<file path="src/rtl/bus_arbiter.sv">
// -----------------------------------------------------------------------------
// bus_arbiter
//
// Round-robin arbiter for one shared DATA_W-bit bus with four requesters.
// It drives the tri-state buffer enables and the registered one-hot grant.
// At most one enable is high in any cycle. Every change of owner passes
// through one dead cycle with all enables low.
//
// Ports
//   clk      in   1              system clock, rising edge
//   rst      in   1              asynchronous active-high reset
//   req      in   N_REQ          level-sensitive request lines
//   data_in  in   N_REQ*DATA_W   requester data, slice i = [i*DATA_W +: DATA_W]
//   gnt      out  N_REQ          registered one-hot grant
//   bus_oe   out  N_REQ          buffer enables, identical to gnt
//   bus_out  out  DATA_W         owner's data slice while granted, else 0
//   gnt_id   out  2              index of the current or most recent owner
//   busy     out  1              high in GRANT and TURN
//   timeout  out  1              one-cycle pulse on a forced release
//
// Optional feature
//   ARB_TIMEOUT_EN : builds an 8-bit hold counter. An owner that keeps its
//                    request high is released after MAX_HOLD GRANT cycles.
//                    Without this macro, grants are unbounded and timeout is 0.
//
// state | meaning
// ------+----------------------------------------------------------
// IDLE  | no owner; arbitrate every cycle
// GRANT | owner drives the bus until it drops req (or hold expires)
// TURN  | one dead cycle, all enables low; arbitrate using new ptr
// -----------------------------------------------------------------------------
module bus_arbiter #(
   parameter int N_REQ    = 4,
   parameter int DATA_W   = 16,
   parameter int MAX_HOLD = 15
) (
   input  logic                      clk,
   input  logic                      rst,
   input  logic [N_REQ-1:0]          req,
   input  logic [N_REQ*DATA_W-1:0]   data_in,
   output logic [N_REQ-1:0]          gnt,
   output logic [N_REQ-1:0]          bus_oe,
   output logic [DATA_W-1:0]         bus_out,
   output logic [1:0]                gnt_id,
   output logic                      busy,
   output logic                      timeout
);

   typedef enum logic [1:0] {
      IDLE  = 2'd0,
      GRANT = 2'd1,
      TURN  = 2'd2
   } state_t;

   // The 2-bit pointer and gnt_id only work for exactly four requesters.
   if (N_REQ != 4) begin : g_bad_nreq
      $error("bus_arbiter: N_REQ must be 4");
   end
   if (MAX_HOLD < 1 || MAX_HOLD > 255) begin : g_bad_hold
      $error("bus_arbiter: MAX_HOLD must be in 1..255");
   end

   state_t       state, state_n;
   logic [3:0]   gnt_q, gnt_n;
   logic [1:0]   owner, owner_n;
   logic [1:0]   ptr, ptr_n;
   logic [1:0]   win;
   logic         any_req;

`ifdef ARB_TIMEOUT_EN
   localparam logic [7:0] HOLD_LAST = 8'(MAX_HOLD - 1);
   logic [7:0]   hold, hold_n;
   logic         timeout_q, timeout_n;
`endif

   // First set request bit in the order ptr, ptr+1, ... (mod 4). Scanning
   // from the far end down lets the nearest candidate overwrite the result.
   function automatic logic [1:0] pick(input logic [3:0] r, input logic [1:0] p);
      logic [1:0] idx;
      pick = p;
      for (int k = 3; k >= 0; k--) begin
         idx = p + 2'(k);
         if (r[idx]) pick = idx;
      end
   endfunction

   assign any_req = |req;
   assign win     = pick(req, ptr);

   always_ff @(posedge clk or posedge rst) begin
      if (rst) begin
         state <= IDLE;
         gnt_q <= '0;
         owner <= '0;
         ptr   <= '0;
`ifdef ARB_TIMEOUT_EN
         hold      <= '0;
         timeout_q <= 1'b0;
`endif
      end else begin
         state <= state_n;
         gnt_q <= gnt_n;
         owner <= owner_n;
         ptr   <= ptr_n;
`ifdef ARB_TIMEOUT_EN
         hold      <= hold_n;
         timeout_q <= timeout_n;
`endif
      end
   end

   always_comb begin
      state_n = state;
      gnt_n   = gnt_q;
      owner_n = owner;
      ptr_n   = ptr;
`ifdef ARB_TIMEOUT_EN
      hold_n    = hold;
      timeout_n = 1'b0;
`endif
      case (state)
         IDLE, TURN: begin
            if (any_req) begin
               state_n = GRANT;
               owner_n = win;
               gnt_n   = 4'b0001 << win;
`ifdef ARB_TIMEOUT_EN
               hold_n  = '0;
`endif
            end else begin
               state_n = IDLE;
               gnt_n   = '0;
            end
         end
         GRANT: begin
            if (!req[owner]) begin
               state_n = TURN;
               gnt_n   = '0;
               ptr_n   = owner + 2'd1;
            end
`ifdef ARB_TIMEOUT_EN
            // hold counts completed GRANT cycles minus one, so reaching
            // HOLD_LAST means this edge ends the MAX_HOLD-th cycle.
            else if (hold == HOLD_LAST) begin
               state_n   = TURN;
               gnt_n     = '0;
               ptr_n     = owner + 2'd1;
               timeout_n = 1'b1;
            end else begin
               hold_n = hold + 8'd1;
            end
`endif
         end
         default: begin
            state_n = IDLE;
            gnt_n   = '0;
         end
      endcase
   end

   always_comb begin
      bus_out = '0;
      if (state == GRANT) begin
         for (int i = 0; i < N_REQ; i++) begin
            if (owner == 2'(i)) bus_out = data_in[i*DATA_W +: DATA_W];
         end
      end
   end

   assign gnt    = gnt_q;
   assign bus_oe = gnt_q;
   assign gnt_id = owner;
   assign busy   = (state != IDLE);

`ifdef ARB_TIMEOUT_EN
   assign timeout = timeout_q;
`else
   assign timeout = 1'b0;
`endif

endmodule

</file>
<file path="config.mk">
export PLATFORM = asap7
export DESIGN_NAME = bus_arbiter
export DESIGN_NICKNAME = d
export VERILOG_FILES = /design/src/rtl/bus_arbiter.sv
export SDC_FILE = /design/constraint.sdc
export NUM_CORES = 1
export LEC_CHECK = 0
export BUFFER_PORTS_ARGS = -buffer_cell BUFx2_ASAP7_75t_R
export CORE_UTILIZATION = 35
export CORNER = WC
export DETAILED_ROUTE_END_ITERATION = 12
export PLACE_DENSITY = 0.68
export SETUP_SLACK_MARGIN = 5.0
export SYNTH_ARGS = -nofsm -noshare
export SYNTH_HDL_FRONTEND = slang
export SYNTH_SLANG_ARGS = --single-unit
</file>
<file path="constraint.sdc">
# times in ps, capacitances in fF
create_clock -name clk -period 380 [get_ports clk]
set_input_delay 19 -clock clk [delete_from_list [all_inputs] [get_ports clk]]
set_output_delay 19 -clock clk [all_outputs]
set_load 2 [all_outputs]
</file>
-- Word level (Yosys, flattened, before mapping)
Cells that the tools add are included.
- word-level logic and storage cells: 53
- register bits after elaboration: 10
- memories: 0
- bits in latches: 0
- memory bits (writable): 0
- memory bits (read-only): 0
- input bits: 70
- shift operators: 1
- multiply operators: 0
- equal/unequal tests: 6
- $lt $le $gt $ge: 5
- add/subtract/negate cells: 4
- mux-type cells: 25
- divide/modulo/power cells: 0
- reduce and logical (&&, ||, !) cells: 7
- bitwise gates (word level): 1
- operator list (cell ; count):
    $mux W16 ; 5
    $lt A2 B3 Y1 const B ; 5
    $bmux W1 S2 ; 5
    $mux W2 ; 5
    $mux W4 ; 2
    $pmux W4 S2 ; 1
    $eq A2 B2 Y1 const B ; 3
    $mux W1 ; 6
    $add A2 B1 Y2 const B ; 2
    $add A2 B2 Y2 const B ; 2
    $eq A2 B1 Y1 const B ; 2
    $logic_not A2 Y1 ; 2
    $pmux W2 S2 ; 1
    $reduce_and A2 Y1 ; 2
    $reduce_or A4 Y1 ; 1
    $shl A1 B2 Y4 const A ; 1
    $ne A2 B2 Y1 const B ; 1
    $reduce_bool A2 Y1 ; 1
    $reduce_or A2 Y1 ; 1
    $not A1 Y1 ; 1

-- Depth between registers and ports, before layout
Gate-level depths: netlist (run 1).
- depth in word-level cells: 10
- mapped depth: 7
- mapped depth without buffers: 5

-- Worst setup path before layout (run 1)
OpenSTA, ideal clock, no wires.
- path kind: register to register
- from: register owner[0], in the netlist gnt_id[0]
- to: register ptr[1]
- path slack: 6.1 ps
- cell stages (with the launch flop): 8
- buffers on the path: 3
- library setup time: 34.2 ps
- clock period less this slack: 373.9 ps
- data arrival time: 339.7 ps
- cells stage by stage: DFFASRHQNx1 -> BUFx12f -> BUFx12f -> OA211x2 -> OA21x2 -> BUFx6f -> NAND2x1 -> OA21x2
- word-level cells in the longest chain between the ends: 4
- elaborated cells between the ends (all ways): 5
- classes of those cells: add/sub (1); mux (2); bitwise (1); reduce/logical (1)
- ends and longest elaborated chain (what ; RTL line ; text):
    from (decl) ; 65 ; logic [1:0] owner, owner_n;
    from (signal assigned) ; 103 ; owner <= owner_n;
    $bmux W1 S2 ; 136 ; if (!req[owner]) begin
    $mux W1 (implied by the code) ; 136 ;
    $not A1 Y1 (no line) ; -- ;
    $reduce_and A2 Y1 (no line) ; -- ;
    to (signal assigned) ; 104 ; ptr <= ptr_n;
    to (decl) ; 66 ; logic [1:0] ptr, ptr_n;
Parallel ways exist; a longest one is shown, timed or not. The select of a mux whose other input is x is not followed.
A chain may end at the register's enable or synchronous reset.

-- Final worst setup path (run 1)
- from: register owner[0], in the netlist gnt_id[0]
- to: output port bus_out[14]
- word-level cells in the longest chain between the ends: 6
- elaborated cells between the ends (all ways): 9
- classes of those cells: eq/ne (3); mux (5); reduce/logical (1)
- ends and longest elaborated chain (what ; RTL line ; text):
    $logic_not A2 Y1 ; 165 ; if (owner == 2'(i)) bus_out = data_in[i*DATA_W +: DATA_W];
    $mux W16 (3 in series) ; 165 ;
    $mux W16 (*) ; 165 ;
    $mux W16 (*) ; 163 ; if (state == GRANT) begin
    to (decl) ; 43 ; output logic [DATA_W-1:0] bus_out,
Mark *: on every way between the ends. The rest lies on a longest branch, timed or not.

==> implementation parameters, run 1 <==
Parameter                              Value

Timing
  Final hold violations ... 0
  Worst hold slack across all endpoints ... 10.7 ps
  Slew Limit Fails ... 0
  Achievable clock frequency ... 2290 MHz
  Final worst path period need ... 437 ps
  Sum of negative setup slack ... -934 ps
  Worst setup skew after layout ... 3.62 ps
  RSZ-0062 raised after global routing ... true
  Setup violations, final ... 23
  Fin crit share ... 115%
  Final worst setup slack ... -57.1 ps
  Worst slew pin tran ... 128 ps
  Slew Limit Headroom ... 60.0%

Final layout
  Fin area ... 30.6 sq um
  Share of post-route cells with drive strength above 1 ... 69.0%
  Area growth from synthesis to layout ... 43.1%
  Number of nets in the finished design ... 361
  ANT cells ... 0

Synthesis
  Area leader, netlist ... DFFASRHQNx1
  Share of synthesized area occupied by flip-flops and latches ... 17.7%
  FF+latch count, synth ... 10
  Number of distinct standard cells referenced by the synthesized netlist ... 25
  Cell area after technology mapping ... 21.4 sq um
  Async set or reset register ratio after synthesis ... 100%
  Top cells by area, synth ... DFFASRHQNx1 (18%), AND2x2 (14%), AO21x1 (14%)
  Yosys Warn Count ... 1
  Fraction of synthesized cell area taken by the top area cell type ... 17.7%
  Most used flip-flop cell after synthesis ... DFFASRHQNx1
  Mean area per synthesized cell ... 0.110 sq um
  List of most frequent post-synthesis cells ... AND2x2 (35), AO21x1 (35), OA211x2 (18)
  Number of instances in the synthesized netlist ... 195

Setup path
  Arrival time of data at the critical path endpoint ... 418 ps
  Most frequent cell on the critical path ... BUFx6f
  Maximum fanout encountered on the critical timing path ... 7
  Crit path kind ... flop to output port
  Worst-path cell with the longest stage delay ... DFFASRHQNx1
  Crit-path max cell delay ... 97 ps
  Buffering stage count on the worst path with inverters included ... 3
  Type of origin of the critical path ... flop
  Critical Path, Cell by Cell ... BUFx3 > BUFx6f > AND2x2 > AO21x1 > OR2x2 > OA211x2 > BUFx6f
  Required time at the worst-slack endpoint ... 361 ps
  Crit. End Element ... output port
  Cell family with the largest share of critical-path delay ... buffers and inverters

Routing
  Via count normalized by instance count ... 5.80
  DR WL/cell ... 1.61 microns
  Final routed wirelength across all metal layers ... 558 microns
  Vias ... 2,006
  DRC Markers ... 0
  Initial DRC Count ... 30
  M3 wire length ... 243 microns
  Post-route ant nets ... 0
  Pre-Repair DR Iteration Count ... 2
  Routed length on M2 ... 202 microns
  Sum of M4 wire segment lengths after detailed routing ... 52 microns

Clock tree
  Reg clk slew, reported paths ... 32 ps
  Clock Latency Late Sink ... 59 ps
  Clock Tree Root ... BUFx2
  Number of buffers inserted during clock tree synthesis ... 3
  Clock tree from TritonCTS ... built
  H-tree depth ... 1
  Clock Sinks ... 10
  Clk buf depth ... 2

Placed design
  Count of input and output buffers ... 96
  Standard cell area after detailed placement ... 27.5 sq um
  Placed wire-length estimate after detailed placement ... 444 microns
  Routability Congestion ... 0.541

Power and ir drop
  VDD IR-drop max ... 2.76 mV
  Overall power after layout ... 0.434 mW
  Leakage component of the power ... 395 nW
  Cell area power density ... 14,200 nW/um^2

Die
  Die area ... 96.3 sq um
  Cell Rows ... 28
  Horizontal extent of the die ... 9.81 microns
  Core Footprint ... 58.8 sq um
  Ports placed on the boundary ... 98
  Initial Util ... 36.3%
  DIE HEIGHT ... 9.81 microns

Worst hold path
  Min-delay worst type ... input port to asynchronous set/reset pin

Global route
  GRT Overall Usage ... 6.99%
  First-pass GRT wire length ... 882 microns
  Vias in the first global route ... 2,003
  Maximum number of pins on one net before global-route repair ... 29
  Total overflow reported by the global router ... 0

Status
  Outcome ... complete, but fails checks
  Violated checks ... setup timing

Run
  Number of maximum-capacitance violations ... 0
-- power by group --
group	leakage [nW]	internal (mW)	switching, mW
Clock	6.13	0.0132	0.00881
Sequential	23.2	0.0413	0.00978
Combinational	365	0.212	0.148
Total	395	0.266	0.167
-- area by class of cell --
class | instances | area, sq um
clock buffers | 4 | 0.394
fillers | 361 | 28.2
inverters | 15 | 0.714
multi-input cells | 134 | 13.6
flip-flops and latches | 10 | 3.79
well taps | 56 | 1.63
tie cells | 11 | 0.481
repair buffers | 116 | 9.93
-- metrics by stage --
step	util, %	worst slack, ps	instances
2_1_floorplan	-	6.14	204
3_3_place_gp	46.8	5.47	333
3_5_place_dp	46.8	4.23	333
4_1_cts	51.2	-54.3	344
5_1_grt	52.0	-72.0	346
6_report	52.0	-57.1	346
-- cells by family (layout without fill, tap and decap cells) --
logic type | count (synthesis) | in the layout | synth area share (%)
compound gates | 67 | 67 | 32.6
simple gates | 66 | 66 | 27.4
buf+inv | 49 | 135 | 21.1
flops | 10 | 10 | 17.7
other cells | 2 | 11 | 0.410
xor+xnor | 1 | 1 | 0.751
-- worst reg2reg max path, stage delays in order, from the launching register on --
cell and delay [ps]:
DFFASRHQNx1 91, BUFx3 41, BUFx2 33, BUFx4f 31, NAND2x1 15, OA211x2 56, OA21x2 50, NAND2x1 24
OA21x2 33
-- repair_timing --
item	in CTS	in global routing
pin swaps	13	14
setup buffers	3	2
setup endpoints to repair	17	24
resized for setup	43	8
endpoints found under the hold margin	10	0
cloned	3	0
hold buffers	1	0
-- cell usage in the layout (no fill, tap or decap), types with 10 or more instances in the layout --
cell type / netlist / final
DFFASRHQNx1: 10 / 10
AO21x1: 35 / 35
AND2x4: 0 / 11
INVx1: 13 / 13
BUFx6f: 12 / 19
TIEHIx1: 1 / 10
BUFx2: 15 / 96
OA211x2: 18 / 18
AND2x2: 35 / 24
OR2x2: 16 / 16
-- state kept, by name, summed over array words and instances, names as in the netlist --
| name | flops |
|---|---|
| gnt_id | 2 |
| bus_oe | 4 |
| state | 2 |
| ptr | 2 |
-- final timing paths --
kind	from	end	slack [ps]	cells after the start
setup / recovery	gnt_id[0]	bus_out[14]	-57	7
hold / removal	rst	ptr[0]	11	3
setup reg to reg	gnt_id[0]	ptr[1]	-21	8
hold reg to reg	bus_oe[1]	bus_oe[1]	83	1
max in group asynchronous	rst	bus_oe[1]	337	3
min in group clk	req[3]	state[0]	51	4
-- per-layer routing --
layer / vias up / GRT usage (%) / share of wire, %
M2: 984 / 14.3 / 36
M4: 63 / 2.14 / 9.3
M5: 0 / 4.93 / 11
M3: 148 / 13.0 / 44
M7: - / 0 / 0
M6: 0 / 0 / 0
M1: 811 / - / -
(Power assumes the default switching activity.)
==> run 2: changes to the inputs <==
--- a/config.mk
+++ b/config.mk
@@ -9,7 +9,7 @@
 export CORE_UTILIZATION = 35
 export CORNER = WC
 export DETAILED_ROUTE_END_ITERATION = 12
-export PLACE_DENSITY = 0.68
+export PLACE_DENSITY = 0.67
 export SETUP_SLACK_MARGIN = 5.0
 export SYNTH_ARGS = -nofsm -noshare
 export SYNTH_HDL_FRONTEND = slang
==> run 2 against run 1 <==
The run still ends with setup timing unresolved. Clock-buffer cell count did not move. Cell count is 1.2% higher. Via count up 1.5%. Worst hold slack better by 2.1 ps. Global-route usage is 0.17 points higher. Combinational power rose by 5%. Register-to-register slack got worse by 9 ps. Clock skew up 0.93 ps. Core utilization grew 1.2 points. Wire length is 2.9% higher. Largest cell class unchanged. Critical endpoint is now bus_out[15]. Critical path depth unchanged. Sequential cell count did not move.
==> implementation parameters, run 2 (synthesized netlist as in run 1, its figures left out) <==
Parameter                              Value

Final layout
  Number of nets in the finished design ... 365
  Most frequent cells in the layout ... BUFx2 (96), AO21x1 (35), AND2x2 (29), BUFx6f (20), OA211x2 (18)
  Share of post-route cells with drive strength above 1 ... 70.1%
  Commonest non-fill, non-tap cell in the layout ... BUFx2
  Number of flip-flops under the largest register name ... 4
  Count of non-filler cells in the finished layout ... 350
  Fin area ... 31.3 sq um
  Area growth from synthesis to layout ... 46.5%
  ANT cells ... 0
  Post-route core utilization ... 53.2%

Clock tree
  Clock tree from TritonCTS ... built
  Clock Latency Late Sink ... 59 ps
  Reg clk slew, reported paths ... 32 ps
  Clock Tree Root ... BUFx2
  H-tree depth ... 1
  Clock Sinks ... 10
  Number of buffers inserted during clock tree synthesis ... 3
  Clk buf depth ... 2

Die
  DIE HEIGHT ... 9.81 microns
  Cell Rows ... 28
  Initial Util ... 36.3%
  Core Footprint ... 58.8 sq um
  Horizontal extent of the die ... 9.81 microns
  Ports placed on the boundary ... 98
  Die area ... 96.3 sq um

Timing
  Fin crit share ... 116%
  Slew Limit Headroom ... 57.6%
  Final worst path period need ... 441 ps
  Slew Limit Fails ... 0
  Worst hold slack across all endpoints ... 12.8 ps
  Final hold violations ... 0
  Achievable clock frequency ... 2270 MHz
  Worst slew pin tran ... 136 ps
  Setup violations, final ... 23
  Final worst setup slack ... -61.3 ps
  RSZ-0062 raised after global routing ... true
  Worst setup skew after layout ... 4.55 ps

Routing
  M3 wire length ... 246 microns
  Initial DRC Count ... 35
  DRC Markers ... 0
  Final routed wirelength across all metal layers ... 574 microns
  Routed length on M2 ... 215 microns
  Post-route ant nets ... 0
  Uppermost signal routing layer after detailed routing ... M5
  Sum of M4 wire segment lengths after detailed routing ... 46 microns
  Via count normalized by instance count ... 5.82
  DR WL/cell ... 1.64 microns
  Vias ... 2,037
  Pre-Repair DR Iteration Count ... 2

Global route
  GRT Overall Usage ... 7.16%
  Vias in the first global route ... 1,972
  First-pass GRT wire length ... 898 microns
  Total overflow reported by the global router ... 0
  Maximum number of pins on one net before global-route repair ... 21

Status
  Outcome ... complete, but fails checks
  Violated checks ... setup timing

Setup path
  Type of origin of the critical path ... flop
  Maximum fanout encountered on the critical timing path ... 6
  Critical Path, Cell by Cell ... BUFx3 > BUFx6f > AND2x2 > AO21x1 > OR2x2 > OA211x2 > BUFx6f
  Reg2reg setup slack ... -30 ps
  Required time at the worst-slack endpoint ... 361 ps
  Capture point of the worst reg-to-reg path ... ptr[1]
  Arrival time of data at the critical path endpoint ... 422 ps
  Most frequent cell on the critical path ... BUFx6f
  Crit-path max cell delay ... 104 ps
  FF-to-FF path depth ... 9
  Crit Reg-Reg Startpoint ... gnt_id[0]
  Worst-path cell with the longest stage delay ... DFFASRHQNx1
  Crit. End Element ... output port
  Crit path kind ... flop to output port

Worst hold path
  Min-delay worst type ... input port to asynchronous set/reset pin

Power and ir drop
  Cell area power density ... 14,400 nW/um^2
  Leakage component of the power ... 407 nW
  VDD IR-drop max ... 3.43 mV

Placed design
  Routability Congestion ... 0.511
  Placed insts ... 335
  Count of input and output buffers ... 96
  Standard cell area after detailed placement ... 27.8 sq um
  Placed wire-length estimate after detailed placement ... 443 microns

Run
  Number of maximum-capacitance violations ... 0
-- run 2: where the power goes --
group / total [mW] / switching [mW] / internal, mW
Sequential: 0.0520 / 0.0107 / 0.0413
Clock: 0.0219 / 0.00868 / 0.0132
Combinational: 0.378 / 0.151 / 0.227
Total: 0.452 / 0.170 / 0.281
-- run 2: area by class of cell --
class                           instances  area, sq um
Fill cell                             366         27.5
Tap cell                               56         1.63
Timing Repair Buffer                  120         10.8
Sequential cell                        10         3.79
Tie cell                               11        0.481
Inverter                               15        0.700
Multi-Input combinational cell        134         13.5
Clock buffer                            4        0.394
-- run 2: timing repair --
action | in CTS | in global routing
hold endpoints to repair | 10 | 0
setup endpoints to repair | 16 | 23
gates resized for setup | 44 | 7
pin swaps | 13 | 15
gates cloned | 2 | 0
hold buffers | 1 | 0
setup buffers | 6 | 2
-- run 2: critical path, delay by kind of cell (launching register included) --
| family | cells | cell delay [ps] |
|---|---|---|
| DFF | 1 | 104 |
| and+or+nand+nor | 2 | 64 |
| AOI/OAI and AO/OA | 2 | 89 |
| buffers and inverters | 3 | 106 |
-- run 2: through the flow --
stage / total power, mW / TNS, ps / worst slack, ps
after floorplan: 0.347 / 0 / 6.14
after global placement: 0.355 / 0 / 9.28
after global routing: 0.471 / -1368 / -74.3
final: 0.452 / -1060 / -61.3
after CTS: 0.438 / -1080 / -63.4
after detailed placement: 0.357 / 0 / 7.26
-- run 2: worst max-delay path by stage --
stage / start / endpoint / slack (ps) / depth (start not counted)
5_1_grt: gnt_id[0] / bus_out[14] / -74 / 7
2_1_floorplan: gnt_id[0] / ptr[1] / 6 / 7
3_5_place_dp: gnt_id[0] / bus_out[13] / 7 / 6
6_report: gnt_id[0] / bus_out[15] / -61 / 7
4_1_cts: gnt_id[0] / bus_out[13] / -63 / 7
3_3_place_gp: gnt_id[0] / bus_out[13] / 9 / 6
-- run 2: layer usage --
| metal | global-route usage (%) | up-vias |
|---|---|---|
| M1 | - | 819 |
| M2 | 14.8 | 1016 |
| M3 | 13.0 | 140 |
| M4 | 2.26 | 62 |
| M5 | 5.24 | 0 |
| M6 | 0 | 0 |
| M7 | 0 | - |
==> run 3: changes to the inputs <==
==> constraint.sdc (replaced) <==
# times in ps, capacitances in fF
create_clock -name clk -period 370 [get_ports clk]
set_input_delay 18.5 -clock clk [delete_from_list [all_inputs] [get_ports clk]]
set_output_delay 18.5 -clock clk [all_outputs]
set_load 2 [all_outputs]
==> run 3 against run 2 <==
The run still ends with setup timing unresolved. Combinational power is essentially flat. Clock-buffer cell count is the same. Setup slack lost 4.6 ps. Non-clock buffer count shrank 3. Register-to-register slack gained 3 ps. Sequential power grew 2%. Clock power grew 4%. Worst hold slack lost 3.2 ps. First-iteration DRC count grew 2.9%.
==> implementation parameters, run 3 (synthesized netlist as in run 1, its figures left out) <==
Parameter                              Value

Status
  Outcome ... complete, but fails checks
  Violated checks ... setup timing

Routing
  DR WL/cell ... 1.54 microns
  DRC Markers ... 0
  Vias ... 2,006
  Post-route ant nets ... 0
  Pre-Repair DR Iteration Count ... 2
  Initial DRC Count ... 36
  Final routed wirelength across all metal layers ... 535 microns
  Via count normalized by instance count ... 5.78

Worst hold path
  Min-delay worst type ... input port to asynchronous set/reset pin

Final layout
  Count of non-filler cells in the finished layout ... 347
  Commonest non-fill, non-tap cell in the layout ... BUFx2
  Area growth from synthesis to layout ... 43.9%
  ANT cells ... 0
  Area taken by flip-flops and latches ... 3.79 sq um
  Most frequent cells in the layout ... BUFx2 (92), AO21x1 (35), AND2x2 (30), BUFx6f (22), OA211x2 (18)
  Area used by multi-input combinational logic ... 13.3 sq um
  Number of flip-flops under the largest register name ... 4
  Fill cell count ... 349
  Share of post-route cells with drive strength above 1 ... 69.1%
  Number of nets in the finished design ... 362

Die
  DIE HEIGHT ... 9.81 microns
  Horizontal extent of the die ... 9.81 microns
  Core Footprint ... 58.8 sq um
  Cell Rows ... 28
  Ports placed on the boundary ... 98
  Initial Util ... 36.3%
  Die area ... 96.3 sq um

Timing
  Final worst setup slack ... -65.8 ps
  Slew Limit Headroom ... 59.6%
  Slew Limit Fails ... 0
  Fin crit share ... 118%
  RSZ-0062 raised after global routing ... true
  Achievable clock frequency ... 2290 MHz
  Worst setup skew after layout ... 4.16 ps
  Setup violations, final ... 23
  Final hold violations ... 0
  Worst slew pin tran ... 129 ps
  Final worst path period need ... 436 ps

Global route
  Total overflow reported by the global router ... 0
  Maximum number of pins on one net before global-route repair ... 19
  First-pass GRT wire length ... 835 microns
  GRT Overall Usage ... 6.63%
  Vias in the first global route ... 1,927

Power and ir drop
  Leakage component of the power ... 397 nW
  Cell area power density ... 14,700 nW/um^2
  VDD IR-drop max ... 3.15 mV
  Sequential fraction of design power ... 11.8%
  Switching share of total power ... 37.7%
  Power share of the clock group ... 5.0%
  Switch Pwr ... 0.170 mW
  Internal power ... 0.282 mW
  Combinational power share ... 83.2%

Clock tree
  Number of buffers inserted during clock tree synthesis ... 3
  Reg clk slew, reported paths ... 33 ps
  Clock Sinks ... 10
  Clk buf depth ... 2
  H-tree depth ... 1
  Clock tree from TritonCTS ... built
  Clock Latency Late Sink ... 59 ps
  Clock Tree Root ... BUFx2

Setup path
  Type of origin of the critical path ... flop
  Maximum fanout encountered on the critical timing path ... 6
  Required time at the worst-slack endpoint ... 352 ps
  Crit. End Element ... output port
  Arrival time of data at the critical path endpoint ... 417 ps
  Reg2reg setup slack ... -27 ps
  Crit path kind ... flop to output port

Placed design
  Placed insts ... 335
  Count of input and output buffers ... 96
  Routability Congestion ... 0.507
  Placed wire-length estimate after detailed placement ... 443 microns
  Worst slack at placement ... -6.65 ps

Run
  Number of maximum-capacitance violations ... 0
[run 3: cell types whose count changed in the layout (fill, tap and decap cells not counted), sizes merged]
| cell | previous run | this run |
|---|---|---|
| BUF | 124 | 121 |
[run 3: what timing repair did]
action,in CTS,in global routing
cloned,0,1
setup endpoints to repair,22,23
gates resized for setup,40,8
setup buffers,4,2
hold endpoints to repair,10,0
pin swaps,7,9
hold buffers,1,0
[run 3: metrics by stage]
stage	util [%]	hold WS [ps]	instance area (sq um)	TNS, ps	total power, mW
2_1_floorplan	-	23.1	21.8	-33.2	0.356
3_3_place_gp	47.5	57.5	27.9	-18.0	0.368
3_5_place_dp	47.5	58.3	27.9	-55.7	0.369
4_1_cts	51.2	11.6	30.1	-1189	0.441
5_1_grt	52.3	12.2	30.7	-1300	0.471
6_report	52.3	9.61	30.7	-1060	0.452
[run 3: area by class of cell]
cell class / instances / share of cell area [%]
multi-input combinational: 134 / 43.2
sequential: 10 / 12.3
clock buffer: 4 / 1.28
tap: 56 / 5.31
timing repair buffer: 117 / 34.0
inverter: 15 / 2.28
tie: 11 / 1.57
[run 3: worst max-delay path, cell delays in order, from the launching register on]
cell         delay (ps)
DFFASRHQNx1         103
BUFx6f               41
BUFx4f               32
AND2x2               31
AO21x1               32
OR2x2                33
OA211x2              55
BUFx6f               29
[run 3: power groups by stage]
stage	Clock [mW]	Combinational [mW]	Sequential, mW
after floorplan	0	0.304	0.0527
after global placement	0	0.313	0.0548
after detailed placement	0	0.314	0.0551
after CTS	0.0227	0.364	0.0545
after global routing	0.0239	0.393	0.0543
final	0.0227	0.376	0.0532
[run 3: worst paths after layout]
kind	to	cells after the start	startpoint
setup / recovery	bus_out[11]	7	gnt_id[0]
hold / removal	ptr[0]	3	rst
setup reg to reg	ptr[1]	8	gnt_id[0]
hold reg to reg	bus_oe[3]	1	bus_oe[3]
max in group asynchronous	bus_oe[1]	3	rst
min in group clk	state[0]	4	req[3]
[run 3: metal layers]
layer  vias up  global-route usage (%)  routed length, microns
M2         989                    13.0                     189
M5           0                    4.89                      60
M3         143                    12.6                     237
M1         813                       -                       -
M6           0                       0                       0
M7           -                       0                       0
M4          61                    2.18                      48
